This run uses the IHP SG13G2 PDK with a modified .lib file. The gates' delay, capacitance and power values were changed, so the results differ from those of the original IHP SG13G2. The other PDK files (.lef, .gds, wire RC) are unchanged.

===== config.mk =====
export PLATFORM = ihp-sg13g2
export DESIGN_NAME = dec4_to_bin12
export DESIGN_NICKNAME = d
export VERILOG_FILES = /design/src/rtl/bcd_pkg.sv /design/src/rtl/bcd_nibble_check.sv /design/src/rtl/dec4_to_bin12.sv
export SDC_FILE = /design/constraint.sdc
export NUM_CORES = 1
export LEC_CHECK = 0
export ABC_AREA = 1
export BUFFER_PORTS_ARGS = -buffer_cell sg13g2_buf_2
export CORE_ASPECT_RATIO = 0.7
export CORE_MARGIN = 30
export CORE_UTILIZATION = 50
export CTS_CLUSTER_DIAMETER = 100
export CTS_CLUSTER_SIZE = 8
export DETAILED_ROUTE_END_ITERATION = 10
export GPL_ROUTABILITY_DRIVEN = 0
export GPL_TIMING_DRIVEN = 0
export LIB_FILES = /design/modified/sg13g2_stdcell_typ_1p20V_25C.lib
export PLACE_DENSITY = 0.83
export SLEW_MARGIN = 5
export SYNTH_ARGS = -nofsm -noshare
export SYNTH_HDL_FRONTEND = slang
export SYNTH_SLANG_ARGS = --single-unit

===== constraint.sdc =====
create_clock -name clk -period 2.15 [get_ports clk]
set_input_delay 0.215 -clock clk [delete_from_list [all_inputs] [get_ports clk]]
set_output_delay 0.215 -clock clk [all_outputs]
set_load 0.03 [all_outputs]

===== src/rtl/bcd_pkg.sv =====
// Shared types and constants for the packed-BCD to binary converter.
// Latency: n/a (declarations only).
// Backpressure: n/a.
package bcd_pkg;

    typedef enum logic [1:0] {
        S_IDLE = 2'd0,
        S_RUN  = 2'd1,
        S_FIN  = 2'd2,
        S_ERR  = 2'd3
    } state_t;

    localparam int DIG_N = 4;
    localparam int ACC_W = 14;

    localparam logic [ACC_W-1:0] W1000 = 14'd1000;
    localparam logic [ACC_W-1:0] W100  = 14'd100;
    localparam logic [ACC_W-1:0] W10   = 14'd10;
    localparam logic [ACC_W-1:0] W1    = 14'd1;

    // Decimal weight of the digit addressed by a pointer value 4..1.
    function automatic logic [ACC_W-1:0] digit_weight(input logic [2:0] ptr);
        case (ptr)
            3'd4:    digit_weight = W1000;
            3'd3:    digit_weight = W100;
            3'd2:    digit_weight = W10;
            3'd1:    digit_weight = W1;
            default: digit_weight = '0;
        endcase
    endfunction

endpackage


===== src/rtl/bcd_nibble_check.sv =====
// Flags a packed-BCD word containing any nibble above 9.
// Latency: combinational.
// Backpressure: none.
module bcd_nibble_check
    import bcd_pkg::*;
(
    input  logic [4*DIG_N-1:0] dec,
    output logic               err
);

    // Any nibble in the range A..F makes the whole word invalid.
    always_comb begin
        err = 1'b0;
        for (int i = 0; i < DIG_N; i++) begin
            if (dec[4*i +: 4] > 4'd9) err = 1'b1;
        end
    end

endmodule


===== src/rtl/dec4_to_bin12.sv =====
// Sequential 4-digit packed-BCD to binary converter by repeated weighted addition; DEC4_BIN_SAT_EN selects saturation on overflow.
// Latency: ok in cycle S+5 after the st edge (S = digit sum), cycle 1 for an invalid digit.
// Backpressure: st is accepted only in IDLE; pulses while busy or in the ok cycle are dropped.
module dec4_to_bin12
    import bcd_pkg::*;
#(
    parameter int OUT_W = 12
) (
    input  logic             clk,
    input  logic             rst,
    input  logic             st,
    input  logic [15:0]      DEC,
    output logic [OUT_W-1:0] BIN,
    output logic [2:0]       ptr_dig,
    output logic             busy,
    output logic             ok,
    output logic             err,
    output logic             ovf
);

    localparam logic [ACC_W-1:0] BIN_MAX = ACC_W'((1 << OUT_W) - 1);

    state_t                 state, state_nxt;
    logic [DIG_N-1:0][3:0]  dig;
    logic [ACC_W-1:0]       acc;
    logic                   dec_bad;
    logic [1:0]             sel;
    logic [3:0]             cur_dig;
    logic                   acc_ovf;
    logic [OUT_W-1:0]       bin_res;

    bcd_nibble_check u_chk (
        .dec (DEC),
        .err (dec_bad)
    );

    // Pointer 4..1 maps to digit index 3..0; result shaping for the final edge.
    always_comb begin
        sel     = ptr_dig[1:0] - 2'd1;
        cur_dig = dig[sel];
        acc_ovf = (acc > BIN_MAX);
`ifdef DEC4_BIN_SAT_EN
        bin_res = acc_ovf ? {OUT_W{1'b1}} : acc[OUT_W-1:0];
`else
        bin_res = acc[OUT_W-1:0];
`endif
    end

    // State register.
    always_ff @(posedge clk or posedge rst) begin
        if (rst) state <= S_IDLE;
        else     state <= state_nxt;
    end

    // Next state plus status strobes decoded from the current state.
    always_comb begin
        state_nxt = state;
        busy      = (state != S_IDLE);
        ok        = (state == S_FIN) || (state == S_ERR);
        case (state)
            S_IDLE: if (st) state_nxt = dec_bad ? S_ERR : S_RUN;
            S_RUN:  if (cur_dig == 4'd0 && ptr_dig == 3'd1) state_nxt = S_FIN;
            S_FIN:  state_nxt = S_IDLE;
            S_ERR:  state_nxt = S_IDLE;
            default: state_nxt = S_IDLE;
        endcase
    end

    // Digit down-counters, pointer, accumulator and held result flags.
    always_ff @(posedge clk or posedge rst) begin
        if (rst) begin
            dig     <= '0;
            acc     <= '0;
            ptr_dig <= 3'd0;
            BIN     <= '0;
            err     <= 1'b0;
            ovf     <= 1'b0;
        end else begin
            case (state)
                S_IDLE: begin
                    if (st) begin
                        dig     <= DEC;
                        acc     <= '0;
                        err     <= dec_bad;
                        ovf     <= 1'b0;
                        // An invalid word completes next cycle, so the pointer never leaves 0.
                        ptr_dig <= dec_bad ? 3'd0 : 3'd4;
                    end
                end
                S_RUN: begin
                    if (cur_dig != 4'd0) begin
                        acc      <= acc + digit_weight(ptr_dig);
                        dig[sel] <= cur_dig - 4'd1;
                    end else if (ptr_dig > 3'd1) begin
                        ptr_dig <= ptr_dig - 3'd1;
                    end else begin
                        ptr_dig <= 3'd0;
                        BIN     <= bin_res;
                        ovf     <= acc_ovf;
                    end
                end
                default: ;
            endcase
        end
    end

endmodule

===== ihp-sg13g2_excerpts/config.mk =====
# Excerpt of ihp-sg13g2/config.mk
# A value set with ?= is a default, which the design's own settings replace.
export DONT_USE_CELLS += \
sg13g2_lgcp_1 \
sg13g2_sighold \
sg13g2_slgcp_1 \
sg13g2_dfrbp_2
export CORE_MARGIN ?= 17.5
export PLACE_DENSITY ?= 0.65
export MIN_ROUTING_LAYER    ?= Metal2
export MAX_ROUTING_LAYER    ?= Metal5

===== ihp-sg13g2_excerpts/tech.lef =====
# Excerpt of ihp-sg13g2/lef/sg13g2_tech.lef
LAYER Metal2
  TYPE ROUTING ;
  DIRECTION VERTICAL ;
  PITCH 0.48 ;
  WIDTH 0.20 ;
END Metal2
LAYER Metal3
  TYPE ROUTING ;
  DIRECTION HORIZONTAL ;
  PITCH 0.42 ;
  WIDTH 0.20 ;
END Metal3
LAYER Metal4
  TYPE ROUTING ;
  DIRECTION VERTICAL ;
  PITCH 0.48 ;
  WIDTH 0.20 ;
END Metal4
LAYER Metal5
  TYPE ROUTING ;
  DIRECTION HORIZONTAL ;
  PITCH 0.42 ;
  WIDTH 0.20 ;
END Metal5
# Excerpt of ihp-sg13g2/lef/sg13g2_stdcell.lef
SITE CoreSite
  CLASS CORE ;
  SIZE 0.48 BY 3.78 ;
END CoreSite

===== ihp-sg13g2_excerpts/setRC.tcl =====
# Excerpt of ihp-sg13g2/setRC.tcl
# kohm/um and pF/um, for estimates until the routed wires are extracted.
set_layer_rc -layer Metal2 -resistance 2.53519E-03 -capacitance 1.69121E-04
set_layer_rc -layer Metal3 -resistance 1.54329E-03 -capacitance 1.82832E-04
set_layer_rc -layer Metal4 -resistance 6.31424E-04 -capacitance 1.66454E-04
set_layer_rc -layer Metal5 -resistance 6.84051E-04 -capacitance 8.57431E-05
set_wire_rc -signal -resistance 2.07259E-03 -capacitance 1.73072E-04
set_wire_rc -clock -resistance 2.48603E-03 -capacitance 1.44812E-04

===== ihp-sg13g2_excerpts/modified/cells.lib =====
/* Modified .lib (not the original IHP SG13G2 values) */
/* Excerpt of the modified library that the flow read. Cells: for some kinds of gate, the type with
   the most total area after synthesis (run 1). It also covers part of the worst setup path after
   synthesis (run 1). Delay tables are given for some arcs of that path, cut to the rows and columns
   near its slews and loads. The other tables are samples, cut to their first index points.
   Everything else is left out. */
/* /design/modified/sg13g2_stdcell_typ_1p20V_25C.lib (modified) */
library (sg13g2_stdcell_typ_1p20V_25C) {
  delay_model : table_lookup;
  capacitive_load_unit (1,pf);
  leakage_power_unit : "1pW";
  time_unit : "1ns";
  voltage_unit : "1V";
  input_threshold_pct_fall : 50;
  input_threshold_pct_rise : 50;
  nom_voltage : 1.2;
  output_threshold_pct_fall : 50;
  output_threshold_pct_rise : 50;
  slew_lower_threshold_pct_fall : 20;
  slew_lower_threshold_pct_rise : 20;
  slew_upper_threshold_pct_fall : 80;
  slew_upper_threshold_pct_rise : 80;
  power_lut_template (POWER_7x7ds1) {
    variable_1 : input_transition_time;
    variable_2 : total_output_net_capacitance;
  }
  lu_table_template (TIMING_DELAY_7x7ds1) {
    variable_1 : input_net_transition;
    variable_2 : total_output_net_capacitance;
  }
  power_lut_template (passive_POWER_7x1ds1) {
    variable_1 : input_transition_time;
  }
  cell (sg13g2_a22oi_1) {
    area : 10.8486;
    cell_leakage_power : 70.8212;
    pin (Y) {
      direction : "output";
      function : "!((A1*A2)+(B1*B2))";
      timing () {
        related_pin : "A1";
        timing_sense : negative_unate;
        timing_type : combinational;
        cell_rise (TIMING_DELAY_7x7ds1) {
          index_1 ("0.0186, 0.0966");
          index_2 ("0.001, 0.0234");
          values ( \
            "0.05029, 0.172562", \
            "0.076286, 0.203536" \
          );
        }
      }
    }
    pin (A1) {
      direction : "input";
      capacitance : 0.00291739;
      rise_capacitance : 0.00289574;
      fall_capacitance : 0.00293905;
    }
    pin (A2) {
      direction : "input";
      capacitance : 0.00290995;
      rise_capacitance : 0.00295824;
      fall_capacitance : 0.00286167;
    }
    pin (B1) {
      direction : "input";
      capacitance : 0.0028556;
      rise_capacitance : 0.00298455;
      fall_capacitance : 0.00272666;
    }
    pin (B2) {
      direction : "input";
      capacitance : 0.00283447;
      rise_capacitance : 0.00289406;
      fall_capacitance : 0.00277488;
    }
  }
  cell (sg13g2_and2_1) {
    area : 9.072;
    cell_leakage_power : 71.5572;
    pin (X) {
      direction : "output";
      function : "(A*B)";
    }
    pin (A) {
      direction : "input";
      capacitance : 0.00261884;
      rise_capacitance : 0.0026207;
      fall_capacitance : 0.00261696;
    }
    pin (B) {
      direction : "input";
      capacitance : 0.0026122;
      rise_capacitance : 0.00266718;
      fall_capacitance : 0.00255722;
    }
  }
  cell (sg13g2_and3_1) {
    area : 12.7008;
    pin (X) {
      direction : "output";
      function : "(A*B*C)";
      timing () {
        related_pin : "A";
        timing_sense : positive_unate;
        timing_type : combinational;
        cell_rise (TIMING_DELAY_7x7ds1) {
          index_1 ("0.0186, 0.0966, 0.174");
          index_2 ("0.001, 0.0234");
          values ( \
            "0.0530412, 0.0976497", \
            "0.071803, 0.116713", \
            "0.0854609, 0.131276" \
          );
        }
      }
    }
    pin (A) {
      direction : "input";
      capacitance : 0.00261179;
      rise_capacitance : 0.00260446;
      fall_capacitance : 0.00261911;
    }
    pin (B) {
      direction : "input";
      capacitance : 0.00258984;
      rise_capacitance : 0.00263323;
      fall_capacitance : 0.00254646;
    }
    pin (C) {
      direction : "input";
      capacitance : 0.00259815;
      rise_capacitance : 0.00265391;
      fall_capacitance : 0.0025424;
    }
  }
  cell (sg13g2_buf_2) {
    area : 9.072;
    cell_leakage_power : 163.391;
    pin (X) {
      direction : "output";
      function : "A";
      timing () {
        related_pin : "A";
        timing_sense : positive_unate;
        timing_type : combinational;
        cell_rise (TIMING_DELAY_7x7ds1) {
          index_1 ("0.0186, 0.0966");
          index_2 ("0.001, 0.0468, 0.078");
          values ( \
            "0.0409299, 0.0921275, 0.124076", \
            "0.0682611, 0.120248, 0.152161" \
          );
        }
      }
    }
    pin (A) {
      direction : "input";
      capacitance : 0.00309073;
      rise_capacitance : 0.00314234;
      fall_capacitance : 0.00303911;
    }
  }
  cell (sg13g2_dfrbpq_1) {
    area : 48.9888;
    cell_leakage_power : 270.573;
    pin (Q) {
      direction : "output";
      function : "IQ";
      timing () {
        related_pin : "CLK";
        timing_sense : non_unate;
        timing_type : rising_edge;
        cell_rise (TIMING_DELAY_7x7ds1) {
          index_1 ("0.0186, 0.0966");
          index_2 ("0.0234, 0.039, 0.0648");
          values ( \
            "0.252574, 0.301954, 0.383886", \
            "0.29606, 0.345573, 0.427096" \
          );
        }
      }
    }
    pin (CLK) {
      direction : "input";
      capacitance : 0.00290816;
      rise_capacitance : 0.00311782;
      fall_capacitance : 0.00266357;
      internal_power () {
        rise_power (passive_POWER_7x1ds1) {
          index_1 ("0.0186, 0.0966");
          values ( \
            "0.0110468, 0.0106605" \
          );
        }
      }
    }
    pin (D) {
      direction : "input";
      capacitance : 0.0014906;
      rise_capacitance : 0.00148001;
      fall_capacitance : 0.00150121;
    }
    pin (RESET_B) {
      direction : "input";
      capacitance : 0.00534099;
      rise_capacitance : 0.00535142;
      fall_capacitance : 0.0053323;
    }
    ff (IQ,IQN) {
      clear : "RESET_B'";
      clocked_on : "CLK";
      next_state : "D";
    }
  }
  cell (sg13g2_inv_1) {
    area : 5.4432;
    cell_leakage_power : 66.1534;
    pin (Y) {
      direction : "output";
      function : "!(A)";
    }
    pin (A) {
      direction : "input";
      capacitance : 0.00289612;
      rise_capacitance : 0.00294839;
      fall_capacitance : 0.00284387;
    }
  }
  cell (sg13g2_inv_4) {
    area : 10.8864;
    pin (Y) {
      direction : "output";
      function : "!(A)";
      timing () {
        related_pin : "A";
        timing_sense : negative_unate;
        timing_type : combinational;
        cell_fall (TIMING_DELAY_7x7ds1) {
          index_1 ("0.0966, 0.174, 0.3294, 0.6408");
          index_2 ("0.001, 0.0936");
          values ( \
            "0.0230258, 0.0847274", \
            "0.0287524, 0.109171", \
            "0.0358955, 0.145768", \
            "0.0455696, 0.199701" \
          );
        }
      }
    }
    pin (A) {
      direction : "input";
      capacitance : 0.0113333;
      rise_capacitance : 0.0115365;
      fall_capacitance : 0.01113;
    }
  }
  cell (sg13g2_mux2_1) {
    area : 18.144;
    cell_leakage_power : 160.12;
    pin (X) {
      direction : "output";
      function : "(!S*A0)+(S*A1)";
      timing () {
        related_pin : "A0";
        timing_sense : positive_unate;
        timing_type : combinational;
        cell_rise (TIMING_DELAY_7x7ds1) {
          index_1 ("0.0186, 0.0966");
          index_2 ("0.001, 0.0234");
          values ( \
            "0.074652, 0.141382", \
            "0.108209, 0.175254" \
          );
        }
      }
    }
    pin (A0) {
      direction : "input";
      capacitance : 0.00380935;
      rise_capacitance : 0.00386752;
      fall_capacitance : 0.00375117;
    }
    pin (A1) {
      direction : "input";
      capacitance : 0.00395192;
      rise_capacitance : 0.00400985;
      fall_capacitance : 0.00389398;
    }
    pin (S) {
      direction : "input";
      capacitance : 0.00691892;
      rise_capacitance : 0.00698233;
      fall_capacitance : 0.00685552;
    }
  }
  cell (sg13g2_nand2_1) {
    area : 7.2576;
    cell_leakage_power : 38.9979;
    pin (Y) {
      direction : "output";
      function : "!(A*B)";
      internal_power () {
        related_pin : "B";
        rise_power (POWER_7x7ds1) {
          index_1 ("0.0186, 0.0966");
          index_2 ("0.001, 0.0234, 0.039");
          values ( \
            "0.00153452, 0.00165058, 0.00163117", \
            "0.00141451, 0.0015435, 0.00154758" \
          );
        }
      }
    }
    pin (A) {
      direction : "input";
      capacitance : 0.0034054;
      rise_capacitance : 0.00345462;
      fall_capacitance : 0.00335618;
    }
    pin (B) {
      direction : "input";
      capacitance : 0.00351418;
      rise_capacitance : 0.00365332;
      fall_capacitance : 0.00337504;
    }
  }
  cell (sg13g2_nand2b_1) {
    area : 9.072;
    pin (Y) {
      direction : "output";
      function : "!(!A_N*B)";
      timing () {
        related_pin : "A_N";
        timing_sense : positive_unate;
        timing_type : combinational;
        cell_rise (TIMING_DELAY_7x7ds1) {
          index_1 ("0.0186, 0.0966, 0.174");
          index_2 ("0.001, 0.0234");
          values ( \
            "0.0458391, 0.103455", \
            "0.0751882, 0.133307", \
            "0.093698, 0.152348" \
          );
        }
      }
    }
    pin (A_N) {
      direction : "input";
      capacitance : 0.00264577;
      rise_capacitance : 0.00268108;
      fall_capacitance : 0.00261047;
    }
    pin (B) {
      direction : "input";
      capacitance : 0.00356994;
      rise_capacitance : 0.00370958;
      fall_capacitance : 0.00343031;
    }
  }
  cell (sg13g2_nand3_1) {
    area : 9.072;
    pin (Y) {
      direction : "output";
      function : "!(A*B*C)";
      timing () {
        related_pin : "A";
        timing_sense : negative_unate;
        timing_type : combinational;
        cell_fall (TIMING_DELAY_7x7ds1) {
          index_1 ("0.0186, 0.0966");
          index_2 ("0.001, 0.0234, 0.039");
          values ( \
            "0.038658, 0.158614, 0.240509", \
            "0.0610901, 0.191031, 0.273393" \
          );
        }
      }
    }
    pin (A) {
      direction : "input";
      capacitance : 0.00339813;
      rise_capacitance : 0.00344057;
      fall_capacitance : 0.00335568;
    }
    pin (B) {
      direction : "input";
      capacitance : 0.0035512;
      rise_capacitance : 0.00367559;
      fall_capacitance : 0.0034268;
    }
    pin (C) {
      direction : "input";
      capacitance : 0.00351542;
      rise_capacitance : 0.00365829;
      fall_capacitance : 0.00337255;
    }
  }
  cell (sg13g2_nor2_1) {
    area : 7.2576;
    cell_leakage_power : 80.4358;
    pin (Y) {
      direction : "output";
      function : "!(A+B)";
    }
    pin (A) {
      direction : "input";
      capacitance : 0.00416573;
      rise_capacitance : 0.00412669;
      fall_capacitance : 0.00420478;
    }
    pin (B) {
      direction : "input";
      capacitance : 0.00399911;
      rise_capacitance : 0.00410009;
      fall_capacitance : 0.00389812;
    }
  }
  cell (sg13g2_nor2_2) {
    area : 10.8864;
    pin (Y) {
      direction : "output";
      function : "!(A+B)";
      timing () {
        related_pin : "B";
        timing_sense : negative_unate;
        timing_type : combinational;
        cell_rise (TIMING_DELAY_7x7ds1) {
          index_1 ("0.0186, 0.0966, 0.174");
          index_2 ("0.0234, 0.039, 0.0648");
          values ( \
            "0.107263, 0.156573, 0.237342", \
            "0.143901, 0.194319, 0.275654", \
            "0.174542, 0.229419, 0.312994" \
          );
        }
      }
    }
    pin (A) {
      direction : "input";
      capacitance : 0.00795055;
      rise_capacitance : 0.00788791;
      fall_capacitance : 0.00801318;
    }
    pin (B) {
      direction : "input";
      capacitance : 0.00767792;
      rise_capacitance : 0.00787903;
      fall_capacitance : 0.00747679;
    }
  }
  cell (sg13g2_o21ai_1) {
    area : 9.072;
    cell_leakage_power : 64.5864;
    pin (Y) {
      direction : "output";
      function : "!((A1+A2)*B1)";
      timing () {
        related_pin : "A1";
        timing_sense : negative_unate;
        timing_type : combinational;
        cell_rise (TIMING_DELAY_7x7ds1) {
          index_1 ("0.0186, 0.0966, 0.174");
          index_2 ("0.001, 0.0234, 0.039");
          values ( \
            "0.0521364, 0.174429, 0.258168", \
            "0.0743717, 0.199705, 0.283664", \
            "0.0888295, 0.221337, 0.305603" \
          );
        }
      }
      internal_power () {
        related_pin : "B1";
        rise_power (POWER_7x7ds1) {
          index_1 ("0.0186, 0.0966");
          index_2 ("0.001, 0.0234, 0.039");
          values ( \
            "0.00101842, 0.00132726, 0.00132267", \
            "0.000926194, 0.00118532, 0.00120876" \
          );
        }
      }
    }
    pin (A1) {
      direction : "input";
      capacitance : 0.00411329;
      rise_capacitance : 0.0042263;
      fall_capacitance : 0.00400028;
    }
    pin (A2) {
      direction : "input";
      capacitance : 0.00407553;
      rise_capacitance : 0.0043036;
      fall_capacitance : 0.00384747;
    }
    pin (B1) {
      direction : "input";
      capacitance : 0.00391575;
      rise_capacitance : 0.00402554;
      fall_capacitance : 0.00380596;
    }
  }
  cell (sg13g2_or2_1) {
    area : 9.072;
    cell_leakage_power : 106.852;
    pin (X) {
      direction : "output";
      function : "(A+B)";
      timing () {
        related_pin : "A";
        timing_sense : positive_unate;
        timing_type : combinational;
        cell_rise (TIMING_DELAY_7x7ds1) {
          index_1 ("0.0186, 0.0966");
          index_2 ("0.001, 0.0234, 0.039");
          values ( \
            "0.0377657, 0.0819685, 0.111069", \
            "0.0626654, 0.107219, 0.136354" \
          );
        }
      }
    }
    pin (A) {
      direction : "input";
      capacitance : 0.00303656;
      rise_capacitance : 0.00302494;
      fall_capacitance : 0.00304817;
    }
    pin (B) {
      direction : "input";
      capacitance : 0.00282546;
      rise_capacitance : 0.00288922;
      fall_capacitance : 0.00276168;
    }
  }
  cell (sg13g2_xnor2_1) {
    area : 14.5152;
    cell_leakage_power : 130.494;
    pin (Y) {
      direction : "output";
      function : "!(A^B)";
      timing () {
        related_pin : "B";
        timing_sense : non_unate;
        timing_type : combinational;
        cell_rise (TIMING_DELAY_7x7ds1) {
          index_1 ("0.0186, 0.0966");
          index_2 ("0.001, 0.0234, 0.039");
          values ( \
            "0.040069, 0.153178, 0.229698", \
            "0.0641232, 0.18379, 0.260556" \
          );
        }
      }
    }
    pin (A) {
      direction : "input";
      capacitance : 0.0062964;
      rise_capacitance : 0.00633358;
      fall_capacitance : 0.00625923;
    }
    pin (B) {
      direction : "input";
      capacitance : 0.00569891;
      rise_capacitance : 0.00572276;
      fall_capacitance : 0.00567505;
    }
  }
}

Results with the modified .lib:
==> Yosys cells after proc, flatten, opt, wreduce, memory -nomap -nowiden <==
Cells that the tools add are included.
{ "totals": {"output_inout_bits": 19, "in_bits": 19, "regBits": 49} }
{ "classes": {"n_reduce_logical": 15, "n_addsub": 4, "n_mux": 31, "order_cmp": 8, "bitwise": 2, "n_eq_ne": 12} }
{ "ops": {"columns": ["cell", "n"], "rows": [
  ["$mux 14", 4],
  ["$pmux 10 s4", 1],
  ["$mux 16", 2],
  ["$pmux 16 s2", 1],
  ["$pmux 14 s2", 1],
  ["$bwmux 16", 1],
  ["$gt 4x4->1 const B", 4],
  ["$add 14x14->14", 1],
  ["$gt 14x12->1 const B", 1],
  ["$mux 3", 4],
  ["$ne 2x2->1 const B", 5],
  ["$reduce_and 3->1", 3],
  ["$bmux 4 s2", 1],
  ["$demux 4 s2", 1],
  ["$mux 4", 2],
  ["$mux 1", 7],
  ["$eq 3x2->1 const B", 2],
  ["$mux 2", 3],
  ["$pmux 2 s3", 1],
  ["$pmux 3 s2", 1],
  ["$eq 2x2->1 const B", 2],
  ["$logic_not 4->1", 1],
  ["$reduce_and 2->1", 2],
  ["$reduce_and 4->1", 1],
  ["other kinds (17)", 20]
]} }

==> Longest topological paths before layout <==
Gate-level depths: netlist (run 1).
{ "depth": {"ltp_word": 9, "mapped_depth": 17} }

==> Modules after synthesis <==
A second synthesis (run 1) with hierarchy kept.
{ "hier_totals": {"hier_cells": 315, "area_unflattened_um2": 4781.9} }
{ "by_module_without_submodules": {"columns": ["mod", "area_each_um2", "instances", "cells_per_inst"], "rows": [
  ["dec4_to_bin12", 4716.5, 1, 308],
  ["bcd_nibble_check", 65.3, 1, 7]
]} }

==> Worst setup path after synthesis (run 1) <==
OpenSTA, ideal clock, no wires.
{ "synth_path": {"kind": "register -> register", "start": "register ptr_dig[1]", "end": "register acc[11]", "path_slack_ns": 0.492, "path_buffers": 0, "path_stages_with_launch": 16, "synth_period_minus_slack_ns": 1.658, "arrival_time_ns": 1.528, "required_ns": 2.020, "path_cell_list": "dfrbpq_1 inv_4 nor2_2 nand2_1 xnor2_1 nand2_1 nand3_1 nand3_1 nand2_1 nand3_1 nand2_1 nand3_1 nand2_2 and3_2 nand2b_1 and3_1"} }
{ "synth_between": {"elab_chain_cells": 7, "word_cells_on_any_way": 16} }
{ "synth_lines": {"columns": ["element", "line", "text"], "rows": [
  ["from (decl)", "dec4_to_bin12.sv:14", "output logic [2:0] ptr_dig,"],
  ["from (signal assigned)", "dec4_to_bin12.sv:87", "ptr_dig <= dec_bad ? 3'd0 : 3'd4;"],
  ["from (signal assigned)", "dec4_to_bin12.sv:95", "ptr_dig <= ptr_dig - 3'd1;"],
  ["$eq 3x1->1 (tied with other cells)", "bcd_pkg.sv:23", "case (ptr)"],
  ["$pmux 10 s4", "bcd_pkg.sv:23", null],
  ["$mux 14", "dec4_to_bin12.sv:91", "if (cur_dig != 4'd0) begin"],
  ["$mux 14", "dec4_to_bin12.sv:79", "case (state)"],
  ["$add 14x14->14", "dec4_to_bin12.sv:92", "acc <= acc + digit_weight(ptr_dig);"],
  ["$mux 14", "dec4_to_bin12.sv:91", null],
  ["$pmux 14 s2", "dec4_to_bin12.sv:79", null],
  ["to (signal assigned)", "dec4_to_bin12.sv:92", null],
  ["to (decl)", "dec4_to_bin12.sv:25", "logic [ACC_W-1:0] acc;"]
]} }
Several ways; a longest one is shown, not always the timed one. The select of a mux whose other input is x is not followed.
A chain may end at the register's enable or synchronous reset.

==> Worst setup path after layout (run 1) <==
{ "layout_path": {"start": "register ptr_dig[1]", "end": "register acc[4]"} }
The elaborated chain is that of the path after synthesis.

==> Cells and area after synthesis (run 1), for the excerpt's cell types <==
{ "synth_cells_by_type": {"columns": ["cell", "n", "area_um2"], "rows": [
  ["dfrbpq_1", 49, 2400.5],
  ["o21ai_1", 51, 462.7],
  ["nand2_1", 50, 362.9],
  ["a22oi_1", 25, 271.2],
  ["inv_1", 32, 174.2],
  ["nor2_1", 21, 152.4],
  ["xnor2_1", 7, 101.6],
  ["nand3_1", 11, 99.8],
  ["and2_1", 7, 63.5],
  ["buf_2", 6, 54.4],
  ["nor2_2", 4, 43.5],
  ["and3_1", 3, 38.1],
  ["mux2_1", 2, 36.3],
  ["nand2b_1", 3, 27.2],
  ["inv_4", 2, 21.8],
  ["or2_1", 1, 9.1],
  ["other types (13)", 42, 426.4],
  ["all cells", 316, 4745.5]
]} }

==> Worst setup path after synthesis (run 1), arc by arc <==
OpenSTA, ideal clock, no wires.
{ "synth_launch": {"kind": "register -> register", "launch_clock_arrival_ns": 0.0000} }
{ "synth_arcs": {"columns": ["cell", "arc", "edge_in_out", "in_slew_ns", "load_cap_pF", "cell_delay_ns", "out_arrival_ns"], "rows": [
  ["dfrbpq_1", "CLK->Q", "rise->rise", 0.0000, 0.0608, 0.3607, 0.3607],
  ["inv_4", "A->Y", "rise->fall", 0.2882, 0.0166, 0.0512, 0.4119],
  ["nor2_2", "B->Y", "fall->rise", 0.0402, 0.0297, 0.1375, 0.5493],
  ["nand2_1", "A->Y", "rise->fall", 0.1511, 0.0121, 0.1108, 0.6602],
  ["xnor2_1", "B->Y", "fall->rise", 0.0882, 0.0067, 0.0917, 0.7518],
  ["nand2_1", "B->Y", "rise->fall", 0.0801, 0.0101, 0.0848, 0.8367],
  ["nand3_1", "A->Y", "fall->rise", 0.0681, 0.0069, 0.0534, 0.8900],
  ["nand3_1", "A->Y", "rise->fall", 0.0505, 0.0062, 0.0766, 0.9667],
  ["nand2_1", "A->Y", "fall->rise", 0.0702, 0.0069, 0.0504, 1.0171],
  ["nand3_1", "A->Y", "rise->fall", 0.0420, 0.0068, 0.0771, 1.0942],
  ["nand2_1", "A->Y", "fall->rise", 0.0731, 0.0062, 0.0492, 1.1434],
  ["nand3_1", "A->Y", "rise->fall", 0.0404, 0.0161, 0.1276, 1.2710],
  ["nand2_2", "A->Y", "fall->rise", 0.1368, 0.0089, 0.0540, 1.3250],
  ["and3_2", "A->X", "rise->rise", 0.0436, 0.0170, 0.0909, 1.4159],
  ["nand2b_1", "A_N->Y", "rise->rise", 0.0359, 0.0026, 0.0565, 1.4724],
  ["and3_1", "A->X", "rise->rise", 0.0250, 0.0015, 0.0555, 1.5279]
]} }
{ "synth_path_end": {"arrival_time_ns": 1.5279, "required_ns": 2.0196, "path_slack_ns": 0.4917} }

Results with the modified .lib:
==> qor.txt, run 1 <==
Final period utilization -> 0.895
Final HPWL DP -> 8060 um
DRT Pass-1 Iters -> 4
Hold slack -> 0.247 ns
Worst setup path end -> acc[4]
Peak VDD IR -> 9180 uV
Psw -> 1.53 mW
CP peak stage delay -> 0.30 ns
PortBufs -> 37
Worst reg2reg endpoint -> acc[4]
Number of buffers added for setup after CTS -> 0
Die Wd -> 176 um
Clock skew -> 0.00448 ns
Fraction of synthesized cell area in xor and xnor cells -> 0.0245
Core area -> 0.00922 mm2
Simple logic cell fraction of the synthesized area -> 0.205
# resized after CTS -> 0
Comb power frac -> 0.420
Design area -> 0.00539 mm2
Compound-Gate Fraction of Synth Area -> 0.188
Crit path capture type -> register
Main combinational cell family by area after synthesis -> simple AND/OR/NAND/NOR gates
Lkg Pwr -> 249 nW
Register area share after synthesis -> 0.506
Nets -> 398
Sink Count -> 49
Clock share of power -> 0.110
Hold Startpoint -> DEC[8]
Post-synth cell types -> 29
PD cells -> 714 mW/mm2
Starting Density -> 0.515
DRC Markers -> 0
Max Clock Freq -> 520 MHz
Internal power -> 2.32 mW
Flop pwr share -> 0.471
Ys flop type -> dfrbpq_1
Tapcells -> 0
Mapped Area -> 0.00475 mm2
Yosys top cell by area -> dfrbpq_1
Setup violations, final -> 0
Routed length per placed instance -> 26.0 um
Final slew viol count -> 0
WP data arrival -> 1.94 ns
Worst reg-to-reg path cell count -> 15
Outcome -> finished clean
Cell count after synthesis -> 316
CP Cell Sequence -> nor2_1 > a22oi_1 > and2_1 > buf_4 > nand2_2 > nor2_1 > nand2_1 > nand2_2 > inv_2 > nor2_2 > inv_1 > buf_2 > buf_1 > nand2b_1 > a221oi_1
RSZ-0062 raised after global routing -> false
Fraction of layout cells with a size suffix above 1 -> 0.203
Startpoint Class -> register
Drt total wl -> 9980 um
Crit-path slowest cell -> dfrbpq_1
Die area -> 0.0250 mm2
Die Height -> 142 um
R2r startpoint -> ptr_dig[1]
CTS Buf Count -> 9
Synth top area share -> 0.506
Syn nets -> 335
Layout fillers -> 507
Slew @ Worst Pin -> 0.393 ns
CTS tree -> built
CTS Buffer Depth -> 2
Antenna diodes -> 0
H-tree Lvls -> 3
Max Cap Viol -> 0
Pins over their fanout limit -> 0
Yosys reg bits -> 49
Initial antenna violation count -> 0
Mux share of post-synthesis cell area -> 0.00765
FF-to-FF setup slack -> 0.23 ns
Pin count of the biggest net entering global routing -> 9
Final hold viol count -> 0
Vias in the first global route -> 2441
Clk Latency, worst-skew pair -> 0.17 ns
Slew HR -> 0.843
Grt ovf -> 0
Worst-path maximum fanout -> 8
DRT antenna net count -> 0
Via count -> 2430
I/O pin count -> 38
Switching share of total power -> 0.397
P&R area growth vs syn -> 13.5%
Crit Path Class -> reg -> reg
Tmin final -> 1.92 ns
First-pass GRT wire length -> 15300 um
CP Data Required Time -> 2.16 ns
Syn avg cell area -> 15.0 um2
Crit. Startpoint -> ptr_dig[1]
FP Rows -> 21
Setup TNS -> 0 ns
CTS root buffer -> buf_4
Clk slew on worst S/H paths -> 0.04 ns
Synth top area cells -> dfrbpq_1 51%, o21ai_1 9.7%, nand2_1 7.6%
Worst min path class -> in -> reg
Post-place instance area -> 0.00519 mm2
1st-iter DRT viols -> 147
CTS Hold Bufs -> 0
All-Layer GR Usage -> 0.0540
Ys Warns -> 1
Number of vias per cell -> 6.33
cell usage after synthesis (3+ instances only):
master and count:
nand2_2 7, dfrbpq_1 49, nand2b_1 3, xnor2_1 7, nand3_1 11, and3_1 3, a21oi_1 16, and2_1 7
buf_2 6, nor2_1 21, nand2_1 50, nor2_2 4, inv_2 3, buf_1 3, o21ai_1 51, inv_1 32
nand3b_1 3, a22oi_1 25
metrics by stage:
| stage | setup WS [ns] | std cells | power, mW | util |
|---|---|---|---|---|
| floorplan | 0.492 | 316 | 2.93 | - |
| global placement | 0.381 | 353 | 3.31 | 0.551 |
| detailed placement | 0.243 | 368 | 3.43 | 0.563 |
| CTS | 0.232 | 384 | 3.85 | 0.584 |
| global route | 0.0714 | 384 | 4.07 | 0.584 |
| finish | 0.225 | 384 | 3.85 | 0.584 |
placed cells by master, fill, tap and decap left out:
| cell type | instances |
|---|---|
| a21oi_1 | 16 |
| a221oi_1 | 1 |
| a22oi_1 | 25 |
| and2_1 | 7 |
| and3_1 | 3 |
| and3_2 | 1 |
| buf_1 | 18 |
| buf_2 | 50 |
| buf_4 | 10 |
| dfrbpq_1 | 49 |
| inv_1 | 32 |
| inv_2 | 3 |
| inv_4 | 2 |
| inv_8 | 1 |
| mux2_1 | 2 |
| nand2_1 | 50 |
| nand2_2 | 7 |
| nand2b_1 | 3 |
| nand3_1 | 11 |
| nand3b_1 | 3 |
| nand4_1 | 2 |
| nor2_1 | 21 |
| nor2_2 | 4 |
| nor2b_1 | 1 |
| nor3_1 | 2 |
| o21ai_1 | 51 |
| or2_1 | 1 |
| xnor2_1 | 7 |
| xor2_1 | 1 |
worst max-delay path, delay by kind of cell (launching register included):
kind	cells	cell delay [ns]
flip-flops	1	0.30
AO/OA/AOI/OAI	2	0.25
AND/OR/NAND/NOR	8	0.73
buffers and inverters	5	0.50
metal layers:
metal	GRT usage	vias up	part of all wire	wire length, um
Metal2	0.136	1101	0.52	5200
Metal4	0	2	0.039	390
Metal1	-	1243	-	-
Metal3	0.0857	84	0.44	4370
Metal5	0	-	0.0020	20
power groups by stage:
stage / logic (mW) / registers, mW / clock network [mW]
6_report: 1.61 / 1.81 / 0.421
5_1_grt: 1.78 / 1.83 / 0.458
4_1_cts: 1.61 / 1.81 / 0.430
3_5_place_dp: 1.60 / 1.83 / 0
3_3_place_gp: 1.50 / 1.82 / 0
2_1_floorplan: 1.04 / 1.90 / 0
layout make-up:
| class | instances | area (um2) | area share |
|---|---|---|---|
| multi-input combinational | 219 | 2020 | 0.375 |
| inverter | 38 | 236 | 0.0438 |
| sequential | 49 | 2400 | 0.446 |
| buffer | 10 | 90.7 | 0.0168 |
| timing repair buffer | 52 | 445 | 0.0825 |
| clock buffer | 16 | 194 | 0.0361 |
logic make-up (layout without fill, tap and decap cells):
logic type,count (synthesis),count (layout)
AO/OA/AOI/OAI,93,93
buffers and inverters,48,116
AND/OR/NAND/NOR,116,116
flip-flops,49,49
XOR/XNOR,8,8
multiplexers,2,2
how the worst min path moves through the flow:
stage | to | slack, ns | cells past startpoint
floorplan | dig[12] | 0.29 | 2
global placement | dig[10] | 0.30 | 2
detailed placement | BIN[1] | 0.30 | 2
CTS | dig[8] | 0.23 | 3
global route | dig[8] | 0.23 | 3
finish | dig[8] | 0.25 | 3
sequential cells by signal, summed over array words and instances (netlist names):
name,cells
ovf,1
state,2
acc,14
dig,16
BIN,12
ptr_dig,3
err,1
(Power assumes the default switching activity.)
==> run 2, diff against run 1 <==
- ABC_AREA: 1 -> unset
- CAP_MARGIN: unset -> 20
Results with the modified .lib:
==> run 2 against run 1 <==
Utilization fell by 0.58 points. Final area up 6.3%. Via count is 6.5% higher. Cell count rose by 0.78%. Non-clock buffer count rose by 14. Sequential cell count unchanged. First-iteration DRC count rose by 40%. Worst setup slack improved by 0.028 ns. Clock-buffer cell count did not move. Critical path type unchanged.
==> qor.txt, run 2 <==
Fraction of layout cells with a size suffix above 1 -> 0.158 (-0.0455)
Outcome -> finished clean
Slew HR -> 0.864 (+0.0213)
Clock share of power -> 0.100 (-0.010)
Final hold viol count -> 0 (unchanged)
Clk Latency, worst-skew pair -> 0.17 ns (about the same)
Ys flop type -> dfrbpq_1
Post-synth cell types -> 30 (+3.4%)
Pin count of the biggest net entering global routing -> 9 (unchanged)
Vias in the first global route -> 2689 (+10%)
Power Total -> 4.33 mW (+13%)
DRT Metal2 WL -> 5450 um (+4.8%)
Commonest non-fill, non-tap cell in the layout -> o21ai_1
Slew @ Worst Pin -> 0.340 ns (-0.0533 ns)
Cell count after synthesis -> 310 (-1.9%)
Final period utilization -> 0.882 (-0.0132)
Switching share of total power -> 0.414 (+0.0166)
Psw -> 1.79 mW (+17%)
First-pass GRT wire length -> 17200 um (+13%)
DR WL Metal4 -> 429 um (+10%)
Peak VDD IR -> 13600 uV (+48%)
All-Layer GR Usage -> 0.0599 (+0.00583)
Most frequent cells in the layout -> 52 x o21ai_1, 49 x dfrbpq_1, 47 x buf_2
1st-iter DRT viols -> 206 (+40%)
Initial antenna violation count -> 0 (unchanged)
Max Clock Freq -> 527 MHz (+1.5%)
Internal power -> 2.54 mW (+9.5%)
FP Rows -> 22 (+4.8%)
Register area share after synthesis -> 0.478 (-0.0275)
Starting Density -> 0.507 (-0.00779)
Commonest cells in the synthesized netlist -> 52 x o21ai_1, 49 x dfrbpq_1, 35 x nand2_1, 23 x nor2_1, 15 x a21oi_1
Die Wd -> 180 um (+1.9%)
Mapped Area -> 0.00502 mm2 (+5.7%)
PortBufs -> 37 (unchanged)
Worst min path class -> in -> reg
Worst reg2reg endpoint -> dig[13]
Setup TNS -> 0 ns (unchanged)
I/O pin count -> 38 (unchanged)
Flop pwr share -> 0.447 (-0.024)
RSZ-0062 raised after global routing -> false
Drt total wl -> 11100 um (+11%)
Antenna diodes -> 0 (unchanged)
Count leader, synth -> o21ai_1
Fin cells -> 387 (+0.78%)
Die Height -> 144 um (+1.6%)
Setup violations, final -> 0 (unchanged)
Hold depth -> 3 (unchanged)
Startpoint Class -> register
Metal3 WL -> 5190 um (+19%)
Most flops, register -> dig
Final slew viol count -> 0 (unchanged)
Yosys reg bits -> 49 (unchanged)
Comb power frac -> 0.453 (+0.033)
P&R area growth vs syn -> 14.1%
Synth top area share -> 0.478 (-0.0275)
DRC Markers -> 0 (unchanged)
Syn nets -> 329 (-1.8%)
Lkg Pwr -> 271 nW (+9.2%)
Placed cell count -> 369 (+0.27%)
Regs by FF count -> dig: 16 flops, acc: 14 flops, BIN: 12 flops
Clock skew -> 0.00450 ns (+0.0000266 ns)
Sink Count -> 49 (unchanged)
Clk slew on worst S/H paths -> 0.04 ns (about the same)
Crit path capture type -> register
CTS tree -> built
Nets -> 401 (+0.75%)
Layout fillers -> 529 (+4.3%)
Syn avg cell area -> 16.2 um2 (+7.8%)
CTS Hold Bufs -> 0 (unchanged)
R2r startpoint -> ptr_dig[1]
CP Data Required Time -> 2.18 ns (+0.02 ns)
CTS root buffer -> buf_4
Pins over their fanout limit -> 0 (unchanged)
DRT antenna net count -> 0 (unchanged)
Hold slack -> 0.225 ns (-0.0221 ns)
Number of vias per cell -> 6.69 (+5.7%)
Hold endpoint -> state[0]
Via count -> 2588 (+6.5%)
FF-to-FF setup slack -> 0.25 ns (+0.03 ns)
Yosys top cell by area -> dfrbpq_1
Crit Path Class -> reg -> reg
WP data arrival -> 1.93 ns (about the same)
Hold Startpoint -> st
CTS Buf Count -> 9 (unchanged)
Grt ovf -> 0 (unchanged)
Synth top area cells -> dfrbpq_1 48%, o21ai_1 9.4%, nand2_1 5.1%
Crit. Startpoint -> ptr_dig[1]
Core area -> 0.00990 mm2 (+7.4%)
Routed length per placed instance -> 28.7 um (+11%)
Final HPWL DP -> 8520 um (+5.6%)
Ys Warns -> 1 (unchanged)
Worst-path maximum fanout -> 8 (unchanged)
H-tree Lvls -> 3 (unchanged)
DRT Pass-1 Iters -> 4 (unchanged)
Die area -> 0.0259 mm2 (+3.5%)
Tapcells -> 0 (unchanged)
Largest register FFs -> 16 (unchanged)
Tmin final -> 1.90 ns (-0.0283 ns)
PD cells -> 756 mW/mm2 (+5.9%)
CTS Buffer Depth -> 2 (unchanged)
Max Cap Viol -> 0 (unchanged)
Worst reg-to-reg path cell count -> 11 (-4)
run 2: worst max-delay path, cell delays in order, from the launching register on:
cell	delay, ns
dfrbpq_1	0.21
buf_2	0.13
mux4_1	0.31
nor4_2	0.16
buf_2	0.09
nor2_2	0.04
buf_1	0.13
nor2_2	0.14
buf_1	0.19
buf_2	0.11
buf_1	0.14
o21ai_1	0.09
run 2: worst max path at each step:
stage	end	slack (ns)	cells past startpoint
2_1_floorplan	dig[10]	0.47	7
3_3_place_gp	dig[13]	0.26	7
3_5_place_dp	dig[14]	0.10	10
4_1_cts	dig[13]	0.06	10
5_1_grt	acc[11]	0.1	9
6_report	dig[13]	0.25	11
run 2: kinds of logic after synthesis:
| family | synth area share |
|---|---|
| simple gates | 0.201 |
| compound gates | 0.186 |
| flops | 0.478 |
| buf+inv | 0.0398 |
| mux | 0.0774 |
| xor+xnor | 0.0174 |
run 2: final cells by class:
| class | instances | area [um2] | share of cell area |
|---|---|---|---|
| Multi-Input combinational cell | 233 | 2420 | 0.423 |
| Clock buffer | 16 | 194 | 0.0339 |
| Timing Repair Buffer | 61 | 512 | 0.0894 |
| Sequential cell | 49 | 2400 | 0.419 |
| Buffer | 15 | 129 | 0.0225 |
| Inverter | 13 | 70.8 | 0.0124 |
run 2: power groups by stage:
stage	logic, mW	clock network [mW]	registers (mW)
5_1_grt	2.15	0.473	1.96
4_1_cts	1.93	0.441	1.94
3_5_place_dp	1.91	0	1.95
6_report	1.96	0.433	1.94
2_1_floorplan	1.23	0	2.01
3_3_place_gp	1.76	0	1.94
run 2: timing repair:
| action | 4_1_cts | 5_1_grt |
|---|---|---|
| resized for setup | 0 | 0 |
| endpoints found under the setup margin | 0 | 8 |
| setup buffers | 0 | 2 |
run 2: per-layer routing:
metal,up-vias,share of wire,global-route usage
Metal5,-,0.0036,0
Metal4,2,0.039,0
Metal3,80,0.47,0.102
Metal2,1217,0.49,0.142
Metal1,1289,-,-
run 2: stage by stage:
step / setup slack (ns) / utilization / instance area (um2)
2_1_floorplan: 0.467 / - / 5020
4_1_cts: 0.0624 / 0.577 / 5710
5_1_grt: 0.0973 / 0.578 / 5720
6_report: 0.254 / 0.578 / 5720
3_5_place_dp: 0.102 / 0.557 / 5510
3_3_place_gp: 0.262 / 0.541 / 5350
==> run 3, diff against run 2 <==
- BUFFER_PORTS_ARGS: -buffer_cell sg13g2_buf_2 -> unset
- DONT_BUFFER_PORTS: unset -> 1
- PLACE_DENSITY: 0.83 -> 0.78
- SYNTH_HIERARCHICAL: unset -> 1
Results with the modified .lib:
==> run 3 against run 2 <==
Utilization decreased by 1.5 points. Largest cell class is now sequential cells. Synthesized cell count decreased by 4.8%. Clock-buffer cell count stayed put. Sequential cell count stayed put. Via count decreased by 11%. Final area decreased by 8.1%. Routed wire length decreased by 11%. Worst setup slack worse by 0.13 ns.
==> qor.txt, run 3 <==
Final period utilization -> 0.941 (+0.0587)
Tmin final -> 2.02 ns (+0.126 ns)
Worst-path maximum fanout -> 8 (unchanged)
CTS tree -> built
FP Rows -> 21 (-4.5%)
Pin count of the biggest net entering global routing -> 9 (unchanged)
Mux share of post-synthesis cell area -> 0.0834 (+0.00600)
Most frequent cells in the layout -> 49 x dfrbpq_1, 49 x o21ai_1, 38 x nand2_1
Largest register FFs -> 16 (unchanged)
CTS root buffer -> buf_4
Core area -> 0.00934 mm2 (-5.7%)
PortBufs -> 0 (-100%)
Hold Startpoint -> st
H-tree Lvls -> 3 (unchanged)
Compound-Gate Fraction of Synth Area -> 0.165 (-0.0210)
Startpoint Class -> register
Slew HR -> 0.878 (+0.0138)
First-pass GRT wire length -> 15300 um (-11%)
Nets -> 351 (-12%)
Final slew viol count -> 0 (unchanged)
Yosys top cell by area -> dfrbpq_1
Slew @ Worst Pin -> 0.305 ns (-0.0347 ns)
P&R area growth vs syn -> 7.85%
CTS Buf Count -> 9 (unchanged)
Via count -> 2313 (-11%)
Simple logic cell fraction of the synthesized area -> 0.186 (-0.0149)
Clk slew on worst S/H paths -> 0.04 ns (about the same)
Synth top area cells -> dfrbpq_1 49%, o21ai_1 9.1%, nand2_1 5.7%
Max Clock Freq -> 494 MHz (-6.2%)
Worst reg2reg endpoint -> BIN[1]
Sink Count -> 49 (unchanged)
Synth top area share -> 0.492 (+0.0141)
Die Height -> 143 um (-0.84%)
Hold slack -> 0.176 ns (-0.0490 ns)
Vias in the first global route -> 2352 (-13%)
# resized after CTS -> 0 (unchanged)
FF-to-FF setup slack -> 0.13 ns (-0.13 ns)
Drt total wl -> 9930 um (-11%)
Yosys reg bits -> 49 (unchanged)
CTS Buffer Depth -> 2 (unchanged)
DRT antenna net count -> 0 (unchanged)
Setup violations, final -> 0 (unchanged)
Number of buffers added for setup after CTS -> 2 (+2)
Post-synth cell types -> 29 (-3.3%)
Mapped Area -> 0.00488 mm2 (-2.9%)
Commonest cells in the synthesized netlist -> 49 x dfrbpq_1, 49 x o21ai_1, 38 x nand2_1, 19 x nor2_1, 18 x a22oi_1
Pins over their fanout limit -> 0 (unchanged)
Die area -> 0.0254 mm2 (-1.8%)
Crit Path Class -> reg -> reg
CTS Hold Bufs -> 0 (unchanged)
Syn nets -> 314 (-4.6%)
Critical Path Most Common Cell -> buf_1
Regs by FF count -> dig: 16 flops, acc: 14 flops, BIN: 12 flops
Ys flop type -> dfrbpq_1
1st-iter DRT viols -> 133 (-35%)
Grt ovf -> 0 (unchanged)
I/O pin count -> 38 (unchanged)
Ys Warns -> 4 (+3)
DRC Markers -> 0 (unchanged)
R2r startpoint -> ptr_dig[0]
All-Layer GR Usage -> 0.0543 (-0.00550)
Hold depth -> 2 (-1)
Register area share after synthesis -> 0.492 (+0.0141)
WP data arrival -> 2.06 ns (+0.13 ns)
Most flops, register -> dig
Main combinational cell family by area after synthesis -> simple AND/OR/NAND/NOR gates
CP Cell Sequence -> buf_2 > buf_1 > mux4_1 > nor4_2 > buf_1 > nand3_1 > buf_1 > buf_2 > buf_1 > mux2_1
Final HPWL DP -> 7930 um (-7.0%)
Worst min path class -> in -> reg
DRT Pass-1 Iters -> 4 (unchanged)
Crit path capture type -> register
CP peak stage delay -> 0.35 ns (+0.04 ns)
Initial antenna violation count -> 0 (unchanged)
Routed length per placed instance -> 29.5 um (+2.6%)
Clk Latency, worst-skew pair -> 0.18 ns (about the same)
Starting Density -> 0.522 (+0.0153)
Worst reg-to-reg path cell count -> 10 (-1)
Die Wd -> 178 um (-0.96%)
Cell count after synthesis -> 295 (-4.8%)
Clock skew -> 0.00609 ns (+0.00158 ns)
Crit. Startpoint -> ptr_dig[0]
RSZ-0062 raised after global routing -> false
Fraction of synthesized cell area in xor and xnor cells -> 0.0298 (+0.0124)
Outcome -> finished clean
Number of vias per cell -> 6.86 (+2.6%)
Tapcells -> 0 (unchanged)
Max Cap Viol -> 0 (unchanged)
Antenna diodes -> 0 (unchanged)
Final hold viol count -> 0 (unchanged)
Fraction of layout cells with a size suffix above 1 -> 0.0772 (-0.0805)
Hold endpoint -> state[0]
Syn avg cell area -> 16.5 um2 (+2.1%)
CP Data Required Time -> 2.19 ns (about the same)
Crit-path slowest cell -> mux4_1
## run 3: cell count changes in the layout (fill, tap and decap cells not counted), sizes merged, moves of 3 or more
cell   before  now
and3        5    0
or2         2    5
a21o        9    3
a22oi      13   18
xnor2       3    8
o21ai      52   49
buf        92   59
nand2      35   39
and2       10    6
nor2       25   20
a21oi      16   11
## run 3: through the flow
step                setup slack [ns]  instance area [um2]  setup TNS (ns)  instances  utilization
floorplan                      0.556                 4880               0        295            -
global placement               0.292                 4880               0        295        0.522
global route                 0.00120                 5260               0        337        0.563
finish                         0.127                 5260               0        337        0.563
detailed placement           -0.0342                 5050          -0.105        319        0.541
CTS                            0.109                 5260               0        337        0.563
## run 3: layout make-up
class / count / area [um2]
timing repair buffer: 26 / 189
clock buffer: 16 / 194
multi-input combinational: 218 / 2260
sequential: 49 / 2400
fill: 497 / 4080
buffer: 17 / 151
inverter: 11 / 59.9
## run 3: kinds of logic after synthesis
kind of cell    count (synthesis)
mux                            18
flops                          49
simple gates                  107
xor+xnor                       10
buf+inv                        28
compound gates                 83
## run 3: worst max-delay path, delay by kind of cell, from the launching register on
kind                   cells  cell delay, ns
flip-flops                 1            0.32
multiplexers               2            0.51
AND/OR/NAND/NOR            2            0.28
buffers and inverters      6            0.77
## run 3: worst max path at each step
stage | to | depth (start not counted)
after CTS | BIN[1] | 10
after floorplan | acc[11] | 8
after global routing | BIN[1] | 10
after detailed placement | acc[6] | 10
final | BIN[1] | 10
after global placement | acc[11] | 8
## run 3: routing by layer
| metal | global-route usage | vias up | routed length, um | part of all wire |
|---|---|---|---|---|
| Metal4 | 0.00410 | 6 | 541 | 0.055 |
| Metal5 | 0 | - | 81 | 0.0082 |
| Metal3 | 0.0921 | 84 | 4620 | 0.47 |
| Metal1 | - | 1160 | - | - |
| Metal2 | 0.125 | 1063 | 4690 | 0.47 |
Power of run 3 is not shown: default switching activity piles up to over one toggle a cycle in this logic, so the estimate is an artifact.
